**src/rtl/arbiter_pkg.sv**
```systemverilog
// Shared definitions for the round-robin / fixed-priority arbiter family.
// Holds the mode constants, the FSM state type and a one-hot to index helper.
package arbiter_pkg;

   localparam int ARB_MODE_RR    = 0;
   localparam int ARB_MODE_FIXED = 1;

   typedef enum logic {
      ARB_IDLE = 1'b0,
      ARB_BUSY = 1'b1
   } arb_state_e;

   // Callers zero-extend their vector to 32 bits and truncate the result to their index width.
   function automatic logic [31:0] onehot_to_idx(input logic [31:0] oh);
      logic [31:0] idx;
      idx = '0;
      for (int i = 0; i < 32; i++) begin
         if (oh[i]) idx = idx | 32'(i);
      end
      return idx;
   endfunction

endpackage

```
**src/rtl/rr_arbiter_if.sv**
```systemverilog
// Request/grant bundle between N requesters (master side) and the arbiter (slave side).
interface rr_arbiter_if #(
   parameter int N_REQ = 4
);
   localparam int IDW = $clog2(N_REQ);

   logic [N_REQ-1:0] req;
   logic [N_REQ-1:0] grant;
   logic             grant_valid;
   logic [IDW-1:0]   grant_id;

   modport master (output req, input grant, grant_valid, grant_id);
   modport slave  (input req, output grant, grant_valid, grant_id);

endinterface

```
**src/rtl/rr_pick.sv**
```systemverilog
// Combinational winner selection: rotate the eligible requests so the search starts
// after last_id (or at 0 in fixed mode), priority-encode, then rotate the winner back.
module rr_pick
   import arbiter_pkg::*;
#(
   parameter int N_REQ = 4,
   parameter int MODE  = ARB_MODE_RR,
   parameter int IDW   = $clog2(N_REQ)
) (
   input  logic [N_REQ-1:0] req,
   input  logic [N_REQ-1:0] mask,
   input  logic [IDW-1:0]   last_id,
   output logic [N_REQ-1:0] winner,
   output logic             found
);

   localparam int SW = IDW + 1;

   logic [N_REQ-1:0]   eligible;
   logic [SW-1:0]      start;
   logic [2*N_REQ-1:0] rotated;
   logic [N_REQ-1:0]   first;
   logic [2*N_REQ-1:0] placed;
   logic               taken;

   assign eligible = req & ~mask;
   assign found    = |eligible;

   // NOTE: every variable written here gets a default first, so no path leaves one
   // unassigned and no latch is inferred.
   always_comb begin
      start   = '0;
      rotated = '0;
      first   = '0;
      placed  = '0;
      taken   = 1'b0;
      winner  = '0;

      if (MODE != ARB_MODE_FIXED) start = SW'(last_id) + SW'(1);

      // Start may equal N_REQ (after last_id = N_REQ-1); the doubled copy makes that a clean wrap.
      rotated = {eligible, eligible} >> start;

      for (int i = 0; i < N_REQ; i++) begin
         if (rotated[i] && !taken) begin
            first[i] = 1'b1;
            taken    = 1'b1;
         end
      end

      placed = {{N_REQ{1'b0}}, first} << start;
      winner = placed[N_REQ-1:0] | placed[2*N_REQ-1:N_REQ];
   end

endmodule

```
**src/rtl/rr_arbiter.sv**
```systemverilog
// N-way arbiter with round-robin or fixed priority and an optional bound on how long
// a holder may keep the grant while others wait. Grant, valid and index are registered.
module rr_arbiter
   import arbiter_pkg::*;
#(
   parameter int N_REQ    = 4,
   parameter int MODE     = ARB_MODE_RR,
   parameter int MAX_HOLD = 0,
   parameter int IDW      = $clog2(N_REQ)
) (
   input  logic          clk,
   input  logic          res,
   rr_arbiter_if.slave   bus
);

   localparam int HCW = (MAX_HOLD == 0) ? 1 : $clog2(MAX_HOLD + 1);
   localparam logic [HCW-1:0] HOLD_LAST = (MAX_HOLD == 0) ? '0 : HCW'(MAX_HOLD - 1);
   localparam logic [IDW-1:0] LAST_RST  = IDW'(N_REQ - 1);

   arb_state_e       state_q, state_d;
   logic [N_REQ-1:0] grant_q, grant_d;
   logic [IDW-1:0]   id_q, id_d;
   logic [IDW-1:0]   last_q, last_d;
   logic [HCW-1:0]   hold_q, hold_d;

   logic [N_REQ-1:0] pick_oh;
   logic             pick_found;
   logic [IDW-1:0]   pick_id;
   logic             holder_req;
   logic             others_req;
   logic             keep;

   // Masking the holder only matters for forced rotation; a released holder's bit is already 0.
   rr_pick #(
      .N_REQ (N_REQ),
      .MODE  (MODE),
      .IDW   (IDW)
   ) u_pick (
      .req     (bus.req),
      .mask    (grant_q),
      .last_id (last_q),
      .winner  (pick_oh),
      .found   (pick_found)
   );

   assign pick_id = IDW'(onehot_to_idx(32'(pick_oh)));

   always_comb begin
      holder_req = |(bus.req & grant_q);
      others_req = |(bus.req & ~grant_q);
      keep       = holder_req && ((MAX_HOLD == 0) || !others_req || (hold_q < HOLD_LAST));

      state_d = state_q;
      grant_d = grant_q;
      id_d    = id_q;
      last_d  = last_q;
      hold_d  = hold_q;

      case (state_q)
         ARB_IDLE: begin
            if (pick_found) begin
               state_d = ARB_BUSY;
               grant_d = pick_oh;
               id_d    = pick_id;
               last_d  = pick_id;
               hold_d  = '0;
            end
         end
         ARB_BUSY: begin
            if (keep) begin
               if (hold_q < HOLD_LAST) hold_d = hold_q + HCW'(1);
            end else if (pick_found) begin
               grant_d = pick_oh;
               id_d    = pick_id;
               last_d  = pick_id;
               hold_d  = '0;
            end else begin
               state_d = ARB_IDLE;
               grant_d = '0;
               id_d    = '0;
               hold_d  = '0;
            end
         end
         default: begin
            state_d = ARB_IDLE;
            grant_d = '0;
            id_d    = '0;
            hold_d  = '0;
         end
      endcase
   end

   // NOTE: state registers use non-blocking assignments so every flop samples pre-edge values.
   // NOTE: every register, including last_id, is reset; there is no storage array to leave unreset.
   always_ff @(posedge clk or posedge res) begin
      if (res) begin
         state_q <= ARB_IDLE;
         grant_q <= '0;
         id_q    <= '0;
         last_q  <= LAST_RST;
         hold_q  <= '0;
      end else begin
         state_q <= state_d;
         grant_q <= grant_d;
         id_q    <= id_d;
         last_q  <= last_d;
         hold_q  <= hold_d;
      end
   end

   assign bus.grant       = grant_q;
   assign bus.grant_valid = (state_q == ARB_BUSY);
   assign bus.grant_id    = id_q;

endmodule

```
**src/flat_wrapper.sv**
```systemverilog
// flat-port wrapper written by rule: the top's interface ports become plain ports
module rr_arbiter_flat import arbiter_pkg::*;
#(
   parameter int N_REQ    = 4,
   parameter int MODE     = ARB_MODE_RR,
   parameter int MAX_HOLD = 0,
   parameter int IDW      = $clog2(N_REQ)
)
  (clk, res, bus_req, bus_grant, bus_grant_valid, bus_grant_id);
  rr_arbiter_if #(.N_REQ(N_REQ)) bus_i ();
  input  logic clk;
  input  logic res;
  input wire logic [$bits(bus_i.req)-1:0] bus_req;
  output wire logic [$bits(bus_i.grant)-1:0] bus_grant;
  output wire logic [$bits(bus_i.grant_valid)-1:0] bus_grant_valid;
  output wire logic [$bits(bus_i.grant_id)-1:0] bus_grant_id;
  assign bus_i.req = bus_req;
  assign bus_grant = bus_i.grant;
  assign bus_grant_valid = bus_i.grant_valid;
  assign bus_grant_id = bus_i.grant_id;
  rr_arbiter #(.N_REQ(N_REQ), .MODE(MODE), .MAX_HOLD(MAX_HOLD), .IDW(IDW)) u_core (.clk(clk), .res(res), .bus(bus_i));
endmodule
```
**config.mk**
```make
export PLATFORM = ihp-sg13g2
export DESIGN_NAME = rr_arbiter_flat
export DESIGN_NICKNAME = d
export VERILOG_FILES = /design/src/rtl/arbiter_pkg.sv /design/src/rtl/rr_arbiter_if.sv /design/src/rtl/rr_pick.sv /design/src/rtl/rr_arbiter.sv /design/src/flat_wrapper.sv
export SDC_FILE = /design/constraint.sdc
export NUM_CORES = 1
export LEC_CHECK = 0
export ABC_AREA = 1
export BUFFER_PORTS_ARGS = -buffer_cell sg13g2_buf_2
export CAP_MARGIN = 20
export CELL_PAD_IN_SITES_DETAIL_PLACEMENT = 1
export CELL_PAD_IN_SITES_GLOBAL_PLACEMENT = 1
export CORE_AREA = 24 24 87 90
export CTS_CLUSTER_DIAMETER = 100
export DETAILED_ROUTE_END_ITERATION = 7
export DIE_AREA = 0 0 111 114
export PLACE_DENSITY_LB_ADDON = 0.1
export SLEW_MARGIN = 20
export SYNTH_ARGS = -nofsm -noshare
export SYNTH_HDL_FRONTEND = slang
export SYNTH_SLANG_ARGS = --single-unit
export TNS_END_PERCENT = 1
```
**constraint.sdc**
```tcl
create_clock -name clk -period 1.3 [get_ports clk]
set_input_delay 0.065 -clock clk [delete_from_list [all_inputs] [get_ports clk]]
set_output_delay 0.065 -clock clk [all_outputs]
set_load 0.03 [all_outputs]
```
## Word-level counts from Yosys, hierarchy flattened

Index checks and enable logic that the tools add are counted.
Widths: inputs -> output; s select.

| storage, ports and cells | value |
|---|---|
| flip-flop bits (word level) | 9 |
| input port bits | 6 |
| output and inout bits | 7 |
| word-level logic and storage cells | 46 |

| operators by class | value |
|---|---|
| add/sub/neg operators | 1 |
| equal/unequal tests | 2 |
| shift operators | 2 |
| mux-type cells | 23 |
| bitwise logic cells | 5 |
| reductions and logical operators | 9 |

Operator list:

| cell | number |
|---|---|
| $mux 2 | 7 |
| $mux 4 | 3 |
| $mux 1 | 9 |
| $and 4x4->4 | 2 |
| $pmux 2 s2 | 2 |
| $pmux 4 s2 | 1 |
| $reduce_or 4->1 | 2 |
| $shl 4x3->8 | 1 |
| $shr 8x3->4 | 1 |
| $not 4->4 | 1 |
| $or 4x4->4 | 1 |
| $add 2x1->3 const B | 1 |
| $logic_and 1x1->1 | 3 |
| $logic_not 1->1 | 3 |
| $ne 2x1->1 const B | 1 |
| $ne 2x2->1 const B | 1 |
| $pmux 1 s2 | 1 |
| $reduce_and 2->1 | 1 |
| $not 1->1 | 1 |

## Longest topological paths before layout

Gate-level depths: netlist of the first run.

| depth | value |
|---|---|
| word-level depth | 21 |
| gate-level depth with buffers | 14 |
| depth with buffers taken out | 14 |

## Hierarchy

A second synthesis of the first run with hierarchy kept.

| unflattened totals | value |
|---|---|
| cells, all modules | 127 |
| area total of the unflattened synthesis | 1,437.0 um2 |

By module, submodules not included:

| module | times used | cells an instance | area each (um2) | seq. area each (um2) |
|---|---|---|---|---|
| rr_arbiter | 1 | 51 | 796.5 | 440.9 |
| rr_pick | 1 | 76 | 640.5 | 0.0 |

## Least setup slack after synthesis of the first run

OpenSTA, ideal clock, no wires.

| timing | value |
|---|---|
| kind | register to register |
| from | register u_core.grant_q[0], in the netlist u_core.bus.grant[0] |
| to | register u_core.id_q[0], in the netlist u_core.bus.grant_id[0] |
| setup time | 0.122 ns |
| data arrival time | 0.992 ns |
| data required time | 1.178 ns |
| path slack | 0.186 ns |
| cell stages (with the launch flop) | 10 |
| path buffers | 1 |
| clock period less this slack | 1.114 ns |
| cells stage by stage | dfrbpq_1 > inv_2 > o21ai_1 > a221oi_1 > nor2b_1 > nor2_1 > inv_1 > nand2_1 > buf_4 > mux2_1 |

| on the way | value |
|---|---|
| word-level cells in the longest chain between the ends | 21 |
| elaborated cells on any way between the ends | 30 |
| classes of those cells | eq/ne (2); shift (2); mux (13); bitwise (4); reduce/logical (9) |

RTL lines:

| item | line | text |
|---|---|---|
| start, declared | rr_arbiter.sv:21 | `logic [N_REQ-1:0] grant_q, grant_d;` |
| start signal, assigned | rr_arbiter.sv:104 | `grant_q <= grant_d;` |
| $not 4->4 | - |  |
| $and 4x4->4 | - |  |
| $shr 8x3->4 | rr_pick.sv:42 | `rotated = {eligible, eligible} >> start;` |
| $mux 1 | rr_pick.sv:45 | `if (rotated[i] && !taken) begin` |
| $logic_not 1->1 | rr_pick.sv:45 |  |
| $logic_and 1x1->1 | rr_pick.sv:45 |  |
| $mux 1 | rr_pick.sv:45 |  |
| $logic_not 1->1 | rr_pick.sv:45 |  |
| [... 4 more ...] | - |  |
| $mux 1 | rr_pick.sv:45 |  |
| $shl 4x3->8 | rr_pick.sv:51 | `placed = {{N_REQ{1'b0}}, first} << start;` |
| $or 4x4->4 | rr_pick.sv:52 | `winner = placed[N_REQ-1:0] \| placed[2*N_REQ-1:N_REQ];` |
| $mux 1 | arbiter_pkg.sv:18 | `if (oh[i]) idx = idx \| 32'(i);` |
| $mux 2 (2 in a row) | arbiter_pkg.sv:18 |  |
| $mux 2 | rr_arbiter.sv:72 | `end else if (pick_found) begin` |
| $mux 2 | rr_arbiter.sv:70 | `if (keep) begin` |
| $pmux 2 s2 | rr_arbiter.sv:59 | `case (state_q)` |
| end signal, assigned | rr_arbiter.sv:105 | `id_q <= id_d;` |
| end, declared | rr_arbiter.sv:22 | `logic [IDW-1:0] id_q, id_d;` |

Several ways; a longest one is shown, not always the timed one. The select of a mux whose other input is x is not followed.
A chain may end at the register's enable or synchronous reset.

## Worst setup path after layout of the first run

| timing | value |
|---|---|
| from | register u_core.last_q[0] |
| to | register u_core.id_q[1], in the netlist u_core.bus.grant_id[1] |

| on the way | value |
|---|---|
| word-level cells in the longest chain between the ends | 19 |
| elaborated cells on any way between the ends | 22 |
| classes of those cells | add/sub (1); shift (2); mux (12); bitwise (1); reduce/logical (6) |

RTL lines:

| item | line | text |
|---|---|---|
| start, declared | rr_arbiter.sv:23 | `logic [IDW-1:0] last_q, last_d;` |
| start signal, assigned | rr_arbiter.sv:106 | `last_q <= last_d;` |
| $add 2x1->3 * | rr_pick.sv:39 | `if (MODE != ARB_MODE_FIXED) start = SW'(last_id) + SW'(1);` |
| $shr 8x3->4 | rr_pick.sv:42 |  |
| $mux 1 | rr_pick.sv:45 |  |
| $logic_not 1->1 | rr_pick.sv:45 |  |
| $logic_and 1x1->1 | rr_pick.sv:45 |  |
| $mux 1 | rr_pick.sv:45 |  |
| $logic_not 1->1 | rr_pick.sv:45 |  |
| $logic_and 1x1->1 | rr_pick.sv:45 |  |
| [... 3 more ...] | - |  |
| $mux 1 | rr_pick.sv:45 |  |
| $shl 4x3->8 * | rr_pick.sv:51 |  |
| $or 4x4->4 * | rr_pick.sv:52 |  |
| $mux 2 | arbiter_pkg.sv:18 |  |
| $mux 2 * | arbiter_pkg.sv:18 |  |
| $mux 2 | rr_arbiter.sv:72 |  |
| $mux 2 | rr_arbiter.sv:70 |  |
| $pmux 2 s2 * | rr_arbiter.sv:59 |  |

Mark *: on every way between the ends. The rest lies on a longest branch, timed or not. The select of a mux whose other input is x is not followed.

==> results of run 1 <==
[logic make-up after synthesis]
family / share of synthesized area
AND/OR/NAND/NOR: 0.449
XOR/XNOR: 0.0108
flip-flops: 0.329
buffers and inverters: 0.122
multiplexers: 0.0135
AO/OA/AOI/OAI: 0.0758
[sequential cells by signal (all words and copies together), names as in the netlist]
signal	cells
u_core.last_q	2
u_core.bus.grant	4
u_core.bus.grant_id	2
u_core.bus.grant_valid	1
[cells in the final DEF (no fill, tap or decap)]
master / netlist / routed
nand2_1: 22 / 20
nand3_1: 19 / 19
buf_2: 0 / 15
nand2_2: 12 / 14
inv_1: 13 / 13
buf_1: 0 / 7
nor2_1: 8 / 6
dfrbpq_2: 0 / 6
nor2_2: 2 / 4
a21oi_1: 5 / 4
inv_2: 2 / 3
o21ai_1: 3 / 3
dfrbpq_1: 9 / 3
nand2b_1: 2 / 2
a21oi_2: 1 / 2
inv_8: 1 / 1
and2_1: 1 / 1
nor2b_2: 1 / 1
xnor2_1: 1 / 1
nor4_2: 0 / 1
a221oi_1: 1 / 1
nor2b_1: 1 / 1
mux2_1: 1 / 1
buf_4: 1 / 1
buf_8: 0 / 1
[per-layer routing]
| layer | up-vias | global-route usage |
|---|---|---|
| Metal2 | 320 | 0.0825 |
| Metal1 | 396 | - |
| Metal3 | 2 | 0.0537 |
| Metal5 | - | 0 |
| Metal4 | 0 | 0 |
[worst reg2reg max path: stages, from the launching register on]
cell      delay [ns]
dfrbpq_2        0.23
buf_8           0.09
inv_8           0.03
nand2_2         0.04
nand3_1         0.14
nand2_2         0.09
nand2_2         0.08
nor2b_2         0.09
nand2_2         0.07
nand3_1         0.07
nand2_2         0.07
nand2_2         0.04
nand2_2         0.05
nand2_2         0.03
[repair_timing]
action                     4_1_cts  5_1_grt
setup endpoints to repair        3        7
setup buffers                    0        3
hold buffers                     0        0
pin swaps                        0        5
resized for setup                2       12
[cell type report]
cell class / instances / area, um^2 / share of cell area
repair buffers: 21 / 198 / 0.127
flip-flops and latches: 9 / 452 / 0.291
clock buffers: 3 / 27.2 / 0.0175
clock inverters: 1 / 5.44 / 0.00350
multi-input cells: 81 / 767 / 0.494
inverters: 16 / 105 / 0.0677
[per-stage QoR]
step                hold WS, ns  TNS, ns  cells  instance area [um^2]
CTS                       0.174        0    128                  1500
global route              0.182  -0.0875    131                  1550
finish                    0.178        0    131                  1550
detailed placement        0.295  -0.0839    124                  1450
global placement          0.291  -0.0529    124                  1450
floorplan                 0.260        0    108                  1340
[path summary, 6_finish.rpt]
path	cells past startpoint	end	slack, ns
setup / recovery	13	u_core.bus.grant_id[1]	0.08
hold / removal	2	u_core.bus.grant[1]	0.18
setup reg to reg	13	u_core.bus.grant_id[1]	0.08
hold reg to reg	2	u_core.bus.grant_id[1]	0.31
max in group asynchronous	3	u_core.bus.grant_id[0]	0.87
min in group clk	5	u_core.bus.grant_valid	0.21
==> summary.txt, run 1 <==
Least-Margin Pin Slew: 0.189 ns
Horiz. Die Dim: 111 um
Iteration-0 DRC Markers: 14
final worst path period need: 1.22 ns
Residual DRC: 0
Worst Path Buf+Inv: 2
initial antenna violation count: 0
Slowest-stage cell, CP: dfrbpq_2
top_reg_cell synth: dfrbpq_1
Vias: 718
Layout area overhead: 16.0%
Hold WC Path Type: in2async
total grt overflow: 0
initial core utilization: 0.353
highest metal used: Metal4
cell count after synthesis: 108
Metal3 wire len: 1320 um
fill count: 290
post-layout util: 0.409
run status: complete, no violations
synth top area cells: dfrbpq_1 33%, nand3_1 13%, nand2_1 12%
Critical Path End Type: register
Detailed Place HPWL: 2410 um
Num CTS Buffers: 3
syn avg cell area: 12.4 um^2
Seq/Total Area, Yosys: 0.329
fraction of layout cells with a size suffix above 1: 0.374
CTS root buf: buf_2
synth unique cells: 22
largest net degree at the start of global routing: 9
MaxCap Viol Count: 0
Mapped Nets: 114
PnR worst setup slack: 0.0819 ns
drt wl/cell: 22.5 um
gr usage total: 0.0331
Core Footprint: 3800 um^2
CTS Buffer Depth: 2
# IOs: 13
NumNets Final: 138
Final Wtd Congestion: 0.499
num tapcells: 0
CP peak stage delay: 0.23 ns
Sinks on Clock Net: 9
CTS tree: done
first-pass detailed-route iteration total: 3
Die H: 114 um
max-fanout violation count: 0
post-route clock period utilization: 0.937
post-synth top area share: 0.329
drt via density: 5.48
final hold vios: 0
final wirelength: 2950 um
Port Buffers: 12
H-Tree Depth: 1
Place WS: -0.0594 ns
CP startpoint: u_core.last_q[0]
Crit path required time: 1.35 ns
placement row count: 16
#FFs+latches synth: 9
delay-heaviest family, CP: simple AND/OR/NAND/NOR gates
vias in the first global route: 774
Synth area leader: dfrbpq_1
Metal4 wire length: 4 um
Slew HR: 0.924
Worst Path Max Fanout: 5
Critical R2R Launch: u_core.last_q[0]
max-slew violations: 0
WS Path Type: reg2reg
CP cell instances: buf_8, inv_8, nand2_2, nand3_1, nand2_2, nand2_2, nor2b_2, nand2_2, nand3_1, nand2_2, nand2_2, nand2_2, nand2_2
# diodes: 0
Reg clk slew, reported paths: 0.06 ns
Syn Std Cell Area: 1340 um^2
WL Metal2: 1620 um
first-pass GRT wire length: 4590 um
Post-synth top cells: 22 x nand2_1, 19 x nand3_1, 13 x inv_1, 12 x nand2_2, 9 x dfrbpq_1
crit start category: register
most used cell, CP: nand2_2
Fmax: 821 MHz
crit path DAT: 1.27 ns
Antenna Nets Post-Route: 0
Die Area: 12700 um^2
endpoints failing setup: 0
clock insertion delay at the later pin of the skew report: 0.16 ns
Ys Warns: 1
count leader, synth: nand2_1
Max Clock Skew: 0.000708 ns
Power of run 1 is left out: the tool's default activity adds up to more than one toggle a clock period on the data nets, which glitch-free logic cannot reach.
==> inputs of run 2 (changes only) <==
--- a/config.mk
+++ b/config.mk
@@ -12,4 +12,5 @@
 export CELL_PAD_IN_SITES_GLOBAL_PLACEMENT = 1
 export CORE_AREA = 24 24 87 90
+export CTS_BUF_LIST = sg13g2_buf_4
 export CTS_CLUSTER_DIAMETER = 100
 export DETAILED_ROUTE_END_ITERATION = 7
@@ -19,4 +20,5 @@
 export SYNTH_ARGS = -nofsm -noshare
 export SYNTH_HDL_FRONTEND = slang
+export SYNTH_HIERARCHICAL = 1
 export SYNTH_SLANG_ARGS = --single-unit
 export TNS_END_PERCENT = 1
==> constraint.sdc (replaced) <==
create_clock -name clk -period 1.3 [get_ports clk]
set_input_delay 0.065 -clock clk [delete_from_list [all_inputs] [get_ports clk]]
set_output_delay 0.065 -clock clk [all_outputs]
set_load 0.05 [all_outputs]
==> run 2 against run 1 <==
Clock skew is 0.0016 ns higher. Register-to-register slack got worse by 0.03 ns. Area after synthesis rose by 7.2%. Sequential cell count unchanged. Via count increased by 22%. Utilization is 6.0 points higher. Sequential share of layout area is 4.2 points lower. Die area is the same.
==> summary.txt, run 2 <==
Setup TNS: 0 ns (unchanged)
net load switching power: 1.12 mW
WS Path Type: reg2reg
Num CTS Buffers: 3 (unchanged)
synth top area cells: dfrbpq_1 31%, nand2_1 22%, nand3_1 15%
unrepaired setup endpoints after global routing: true
Residual DRC: 0 (unchanged)
peak supply drop: 0.0142 V
fraction of layout cells with a size suffix above 1: 0.348 (-0.0259)
power share of the combinational group: 0.680
MaxCap Viol Count: 0 (unchanged)
vias in the first global route: 905 (+17%)
Finished Layout Cells: 158 (+21%)
Core Footprint: 3800 um^2 (unchanged)
Placed Instance Area: 1580 um^2 (+9.0%)
commonest non-fill, non-tap cell in the layout: nand2_1
Critical Path End Type: register
Horiz. Die Dim: 111 um (unchanged)
NumNets Final: 165 (+20%)
Hold WC Path Type: in2async
Sinks on Clock Net: 9 (unchanged)
drt wl/cell: 21.6 um (-3.9%)
most frequent cells in the layout: 29 x nand2_1, 25 x nand2_2, 24 x nand3_1
Iteration-0 DRC Markers: 82 (+68)
Seq/Total Area, Yosys: 0.307 (-0.0220)
Synth area leader: dfrbpq_1
PnR worst setup slack: 0.0529 ns (-0.0290 ns)
Place WS: -0.0261 ns (+0.0332 ns)
Worst Path Max Fanout: 6 (+1)
Fmax: 802 MHz (-2.3%)
Int Power: 1.25 mW
switch share: 0.471
#FFs+latches synth: 9 (unchanged)
largest net degree at the start of global routing: 9 (unchanged)
R2R cell count: 13 (unchanged)
cell count after synthesis: 127 (+18%)
placement row count: 16 (unchanged)
H-Tree Depth: 1 (unchanged)
Metal4 wire length: 84 um (+2000%)
CTS tree: done
Least-Margin Pin Slew: 0.170 ns (-0.0198 ns)
syn avg cell area: 11.3 um^2 (-8.9%)
dpl cells: 147 (+19%)
post-synth top area share: 0.307 (-0.0220)
Slew HR: 0.932 (+0.00789)
synth unique cells: 15 (-32%)
# hold bufs at CTS: 0 (unchanged)
crit start category: register
drt via density: 5.54 (+1.0%)
Crit path required time: 1.35 ns (about the same)
Tot Pwr: 2.37 mW
LEAKAGE: 115 nW
Die Area: 12700 um^2 (unchanged)
final hold vios: 0 (unchanged)
Die H: 114 um (unchanged)
Ys Warns: 5 (+4)
final hold slack: 0.158 ns (-0.0204 ns)
run status: complete, no violations
fin area: 1780 um^2 (+15%)
post-layout util: 0.469 (+0.0596)
Antenna Nets Post-Route: 0 (unchanged)
count leader, synth: nand2_1
Metal3 wire len: 1370 um (+3.8%)
Final Wtd Congestion: 0.467 (-6.3%)
max-slew violations: 0 (unchanged)
final worst path period need: 1.25 ns (+0.0290 ns)
num tapcells: 0 (unchanged)
Max Clock Skew: 0.00229 ns (+0.00158 ns)
R2R setup slack: 0.05 ns (-0.03 ns)
initial antenna violation count: 0 (unchanged)
clock power share: 0.066
top_reg_cell synth: dfrbpq_1
CTS root buf: buf_4
max-fanout violation count: 0 (unchanged)
max FFs per register: 4 (unchanged)
Syn Std Cell Area: 1440 um^2 (+7.2%)
Pwr Density: 1330 nW/um^2
CTS Buffer Depth: 2 (unchanged)
# IOs: 13 (unchanged)
final wirelength: 3420 um (+16%)
Reg clk slew, reported paths: 0.04 ns (-0.02 ns)
Detailed Place HPWL: 2700 um (+12%)
post-route clock period utilization: 0.959 (+0.0223)
Flop pwr share: 0.254
gr usage total: 0.0390 (+0.00592)
Vias: 875 (+22%)
Post-synth top cells: 44 x nand2_1, 24 x nand3_1, 12 x inv_1, 10 x nand2_2, 10 x nor2_1
total grt overflow: 0 (unchanged)
first-pass detailed-route iteration total: 4 (+1)
Port Buffers: 12 (unchanged)
crit path DAT: 1.30 ns (+0.03 ns)
initial core utilization: 0.378 (+0.0253)
Layout area overhead: 24.0%
WL Metal2: 1960 um (+21%)
endpoints failing setup: 0 (unchanged)
first-pass GRT wire length: 5510 um (+20%)
clock insertion delay at the later pin of the skew report: 0.17 ns (about the same)
Mapped Nets: 133 (+17%)
# diodes: 0 (unchanged)
## run 2: cell types whose count changed in the layout (fill, tap and decap cells not counted), moves of 3 or more
| cell | before | now |
|---|---|---|
| buf_1 | 7 | 14 |
| dfrbpq_1 | 3 | 8 |
| dfrbpq_2 | 6 | 1 |
| nand2_1 | 20 | 29 |
| nand2_2 | 14 | 25 |
| nand3_1 | 19 | 24 |
| o21ai_1 | 3 | 0 |
## run 2: repair_timing
item	in CTS	in global routing
endpoints found under the hold margin	0	0
setup buffers	1	6
pin swaps	1	9
gates resized for setup	5	22
endpoints found under the setup margin	4	7
## run 2: layout make-up
type	count	area, um^2
Timing Repair Buffer	28	243
Clock inverter	1	5.44
Sequential cell	9	443
Multi-Input combinational cell	104	963
Fill cell	311	2020
Inverter	13	83.5
Clock buffer	3	43.5
## run 2: cells by family after synthesis
group	synth area share
flip-flops	0.307
AO/OA/AOI/OAI	0.0189
XOR/XNOR	0.0101
buffers and inverters	0.0821
AND/OR/NAND/NOR	0.582
## run 2: final timing paths
path | start | endpoint
worst max-delay path | u_core/last_q[0] | u_core/bus.grant[3]
max in group asynchronous | res | u_core/bus.grant[2]
worst max register to register | u_core/last_q[0] | u_core/bus.grant[3]
worst min-delay path | res | u_core/bus.grant_id[1]
worst min register to register | u_core/bus.grant_id[0] | u_core/bus.grant_id[0]
min in group clk | u_core/bus.grant_id[0] | u_core/bus.grant_id[0]
## run 2: layer usage
metal / GRT usage / vias to the layer above / share of wire
Metal3: 0.0583 / 16 / 0.40
Metal4: 0 / 0 / 0.025
Metal5: 0 / - / 0
Metal2: 0.104 / 391 / 0.57
Metal1: - / 468 / -
## run 2: power by group through the flow
stage               clock network (mW)  logic, mW  registers (mW)
floorplan                            0      0.882           0.743
global placement                     0       1.32           0.596
detailed placement                   0       1.35           0.601
CTS                              0.159       1.42           0.596
global route                     0.173       1.80           0.613
finish                           0.157       1.61           0.603
## run 2: critical path, cell delays in order, from the launching register on
cell and delay [ns]:
dfrbpq_2 0.20, inv_4 0.04, inv_4 0.03, nand3_1 0.14, nand2_2 0.07, nand2_2 0.05, nand2_2 0.04, nand3_1 0.14
nand2_2 0.06, nand3_1 0.09, nand2_2 0.07, buf_1 0.08, nand2_1 0.07, nand2_1 0.05
No activity file was read; power rests on OpenSTA's default activity.
==> inputs of run 3 (changes only) <==
Settings changed: BUFFER_PORTS_ARGS -buffer_cell sg13g2_buf_2 to -buffer_cell sg13g2_buf_1.
==> run 3 against run 2 <==
Clock power down 5%. Critical endpoint is now u_core/last_q[1]. Critical path depth is the same. Global-route usage shrank 0.12 points. Worst hold slack improved by 0.0059 ns. Largest cell class unchanged. Largest power group unchanged.
==> summary.txt, run 3 (synthesis gave the netlist of run 2 again) <==
run status: complete, no violations
Horiz. Die Dim: 111 um (unchanged)
Vias: 852 (-2.6%)
gr usage total: 0.0378 (-0.00123)
Crit path required time: 1.35 ns (about the same)
R2R setup slack: 0.07 ns (+0.02 ns)
Antenna Nets Post-Route: 0 (unchanged)
clock insertion delay at the later pin of the skew report: 0.16 ns (about the same)
Finished Layout Cells: 154 (-2.5%)
Int Power: 1.17 mW (-6.8%)
final worst path period need: 1.23 ns (-0.0219 ns)
Slew HR: 0.910 (-0.0223)
placement row count: 16 (unchanged)
net load switching power: 1.04 mW (-6.6%)
peak supply drop: 0.0422 V (+200%)
post-route clock period utilization: 0.942 (-0.0168)
fill count: 307 (-1.3%)
commonest non-fill, non-tap cell in the layout: nand2_1
fraction of layout cells with a size suffix above 1: 0.227 (-0.121)
endpoints failing setup: 0 (unchanged)
Residual DRC: 0 (unchanged)
crit path DAT: 1.28 ns (-0.02 ns)
Max Clock Skew: 0.000267 ns (-0.00203 ns)
CTS root buf: buf_4
switch share: 0.472 (+0.000689)
# diodes: 0 (unchanged)
Num CTS Buffers: 3 (unchanged)
Flop pwr share: 0.274 (+0.020)
CTS Buffer Depth: 2 (unchanged)
H-Tree Depth: 1 (unchanged)
max-slew violations: 0 (unchanged)
max FFs per register: 4 (unchanged)
dpl cells: 147 (unchanged)
Fmax: 816 MHz (+1.8%)
clock power share: 0.067 (about the same)
power share of the combinational group: 0.659 (-0.021)
Layout area overhead: 17.4%
final hold vios: 0 (unchanged)
largest net degree at the start of global routing: 9 (unchanged)
Pwr Density: 1310 nW/um^2 (-1.5%)
Port Buffers: 12 (unchanged)
most frequent cells in the layout: 35 x nand2_1, 24 x nand3_1, 23 x buf_1
total grt overflow: 0 (unchanged)
first-pass GRT wire length: 5360 um (-2.8%)
Hold WC Path Type: in2async
max-fanout violation count: 0 (unchanged)
crit start category: register
Critical Path End Type: register
CTS tree: done
unrepaired setup endpoints after global routing: true
LEAKAGE: 124 nW (+7.4%)
Least-Margin Pin Slew: 0.226 ns (+0.0560 ns)
first-pass detailed-route iteration total: 4 (unchanged)
Worst Path Max Fanout: 6 (unchanged)
drt via density: 5.53 (about the same)
WS Path Type: reg2reg
Iteration-0 DRC Markers: 98 (+20%)
drt wl/cell: 21.3 um (-1.6%)
vias in the first global route: 902 (-0.33%)
# hold bufs at CTS: 0 (unchanged)
Reg clk slew, reported paths: 0.04 ns (about the same)
NumNets Final: 161 (-2.4%)
Detailed Place HPWL: 2710 um (+0.19%)
num tapcells: 0 (unchanged)
Final Wtd Congestion: 0.467 (about the same)
Place WS: 0.0130 ns (+0.0392 ns)
final wirelength: 3280 um (-4.1%)
initial antenna violation count: 0 (unchanged)
MaxCap Viol Count: 0 (unchanged)
Tot Pwr: 2.21 mW (-6.7%)
Die H: 114 um (unchanged)
Die Area: 12700 um^2 (unchanged)
post-layout util: 0.444 (-0.0248)
PnR worst setup slack: 0.0748 ns (+0.0219 ns)
Core Footprint: 3800 um^2 (unchanged)
Sinks on Clock Net: 9 (unchanged)
initial core utilization: 0.378 (unchanged)
# IOs: 13 (unchanged)
==> run 3: changes by cell type in the layout (fill, tap and decap cells not counted), sizes merged <==
cell,change
buf,-4
==> run 3: layout make-up <==
cell class / instances / area [um^2] / share of cell area
multi-input cells: 104 / 933 / 0.553
flip-flops and latches: 9 / 443 / 0.262
repair buffers: 24 / 181 / 0.108
inverters: 13 / 81.6 / 0.0484
clock buffers: 3 / 43.5 / 0.0258
clock inverters: 1 / 5.44 / 0.00323
==> run 3: worst max-delay path: stages (launching register included) <==
cell	delay, ns
dfrbpq_2	0.19
inv_4	0.04
inv_2	0.05
nand3_1	0.15
nand2_2	0.08
nand2_2	0.05
nand2_2	0.04
nand3_1	0.09
nand2_1	0.07
nand3_1	0.10
nand2_2	0.07
nor2_2	0.05
nor3_2	0.09
nor2_1	0.05
==> run 3: worst paths after layout <==
path / startpoint / end / cells past startpoint
setup / recovery: u_core/last_q[0] / u_core/last_q[1] / 13
hold / removal: res / u_core/bus.grant_id[0] / 2
setup reg to reg: u_core/last_q[0] / u_core/last_q[1] / 13
hold reg to reg: u_core/bus.grant_id[0] / u_core/bus.grant_id[0] / 2
max in group asynchronous: res / u_core/bus.grant[0] / 3
min in group clk: u_core/bus.grant_id[0] / u_core/bus.grant_id[0] / 2
==> run 3: stage by stage <==
stage / cell area (um^2) / setup TNS, ns / hold slack, ns
2_1_floorplan: 1440 / 0 / 0.300
3_3_place_gp: 1550 / 0 / 0.292
3_5_place_dp: 1550 / 0 / 0.299
4_1_cts: 1600 / 0 / 0.167
5_1_grt: 1690 / -0.289 / 0.179
6_report: 1690 / 0 / 0.163
==> run 3: timing repair <==
| item | CTS | global route |
|---|---|---|
| setup endpoints to repair | 2 | 8 |
| setup buffers | 0 | 3 |
| pin swaps | 0 | 6 |
| gates resized for setup | 2 | 17 |
==> run 3: routing by layer <==
layer	vias up	share of wire	track usage	routed length [um]
Metal1	460	-	-	-
Metal2	372	0.57	0.100	1880
Metal3	20	0.40	0.0560	1300
Metal4	0	0.031	0.00116	100
Metal5	-	0	0	0
==> run 3: power by group through the flow <==
stage | registers, mW | logic (mW) | clock network, mW
floorplan | 0.743 | 0.882 | 0
global route | 0.615 | 1.64 | 0.166
global placement | 0.597 | 1.28 | 0
CTS | 0.597 | 1.33 | 0.154
detailed placement | 0.600 | 1.29 | 0
finish | 0.606 | 1.46 | 0.149
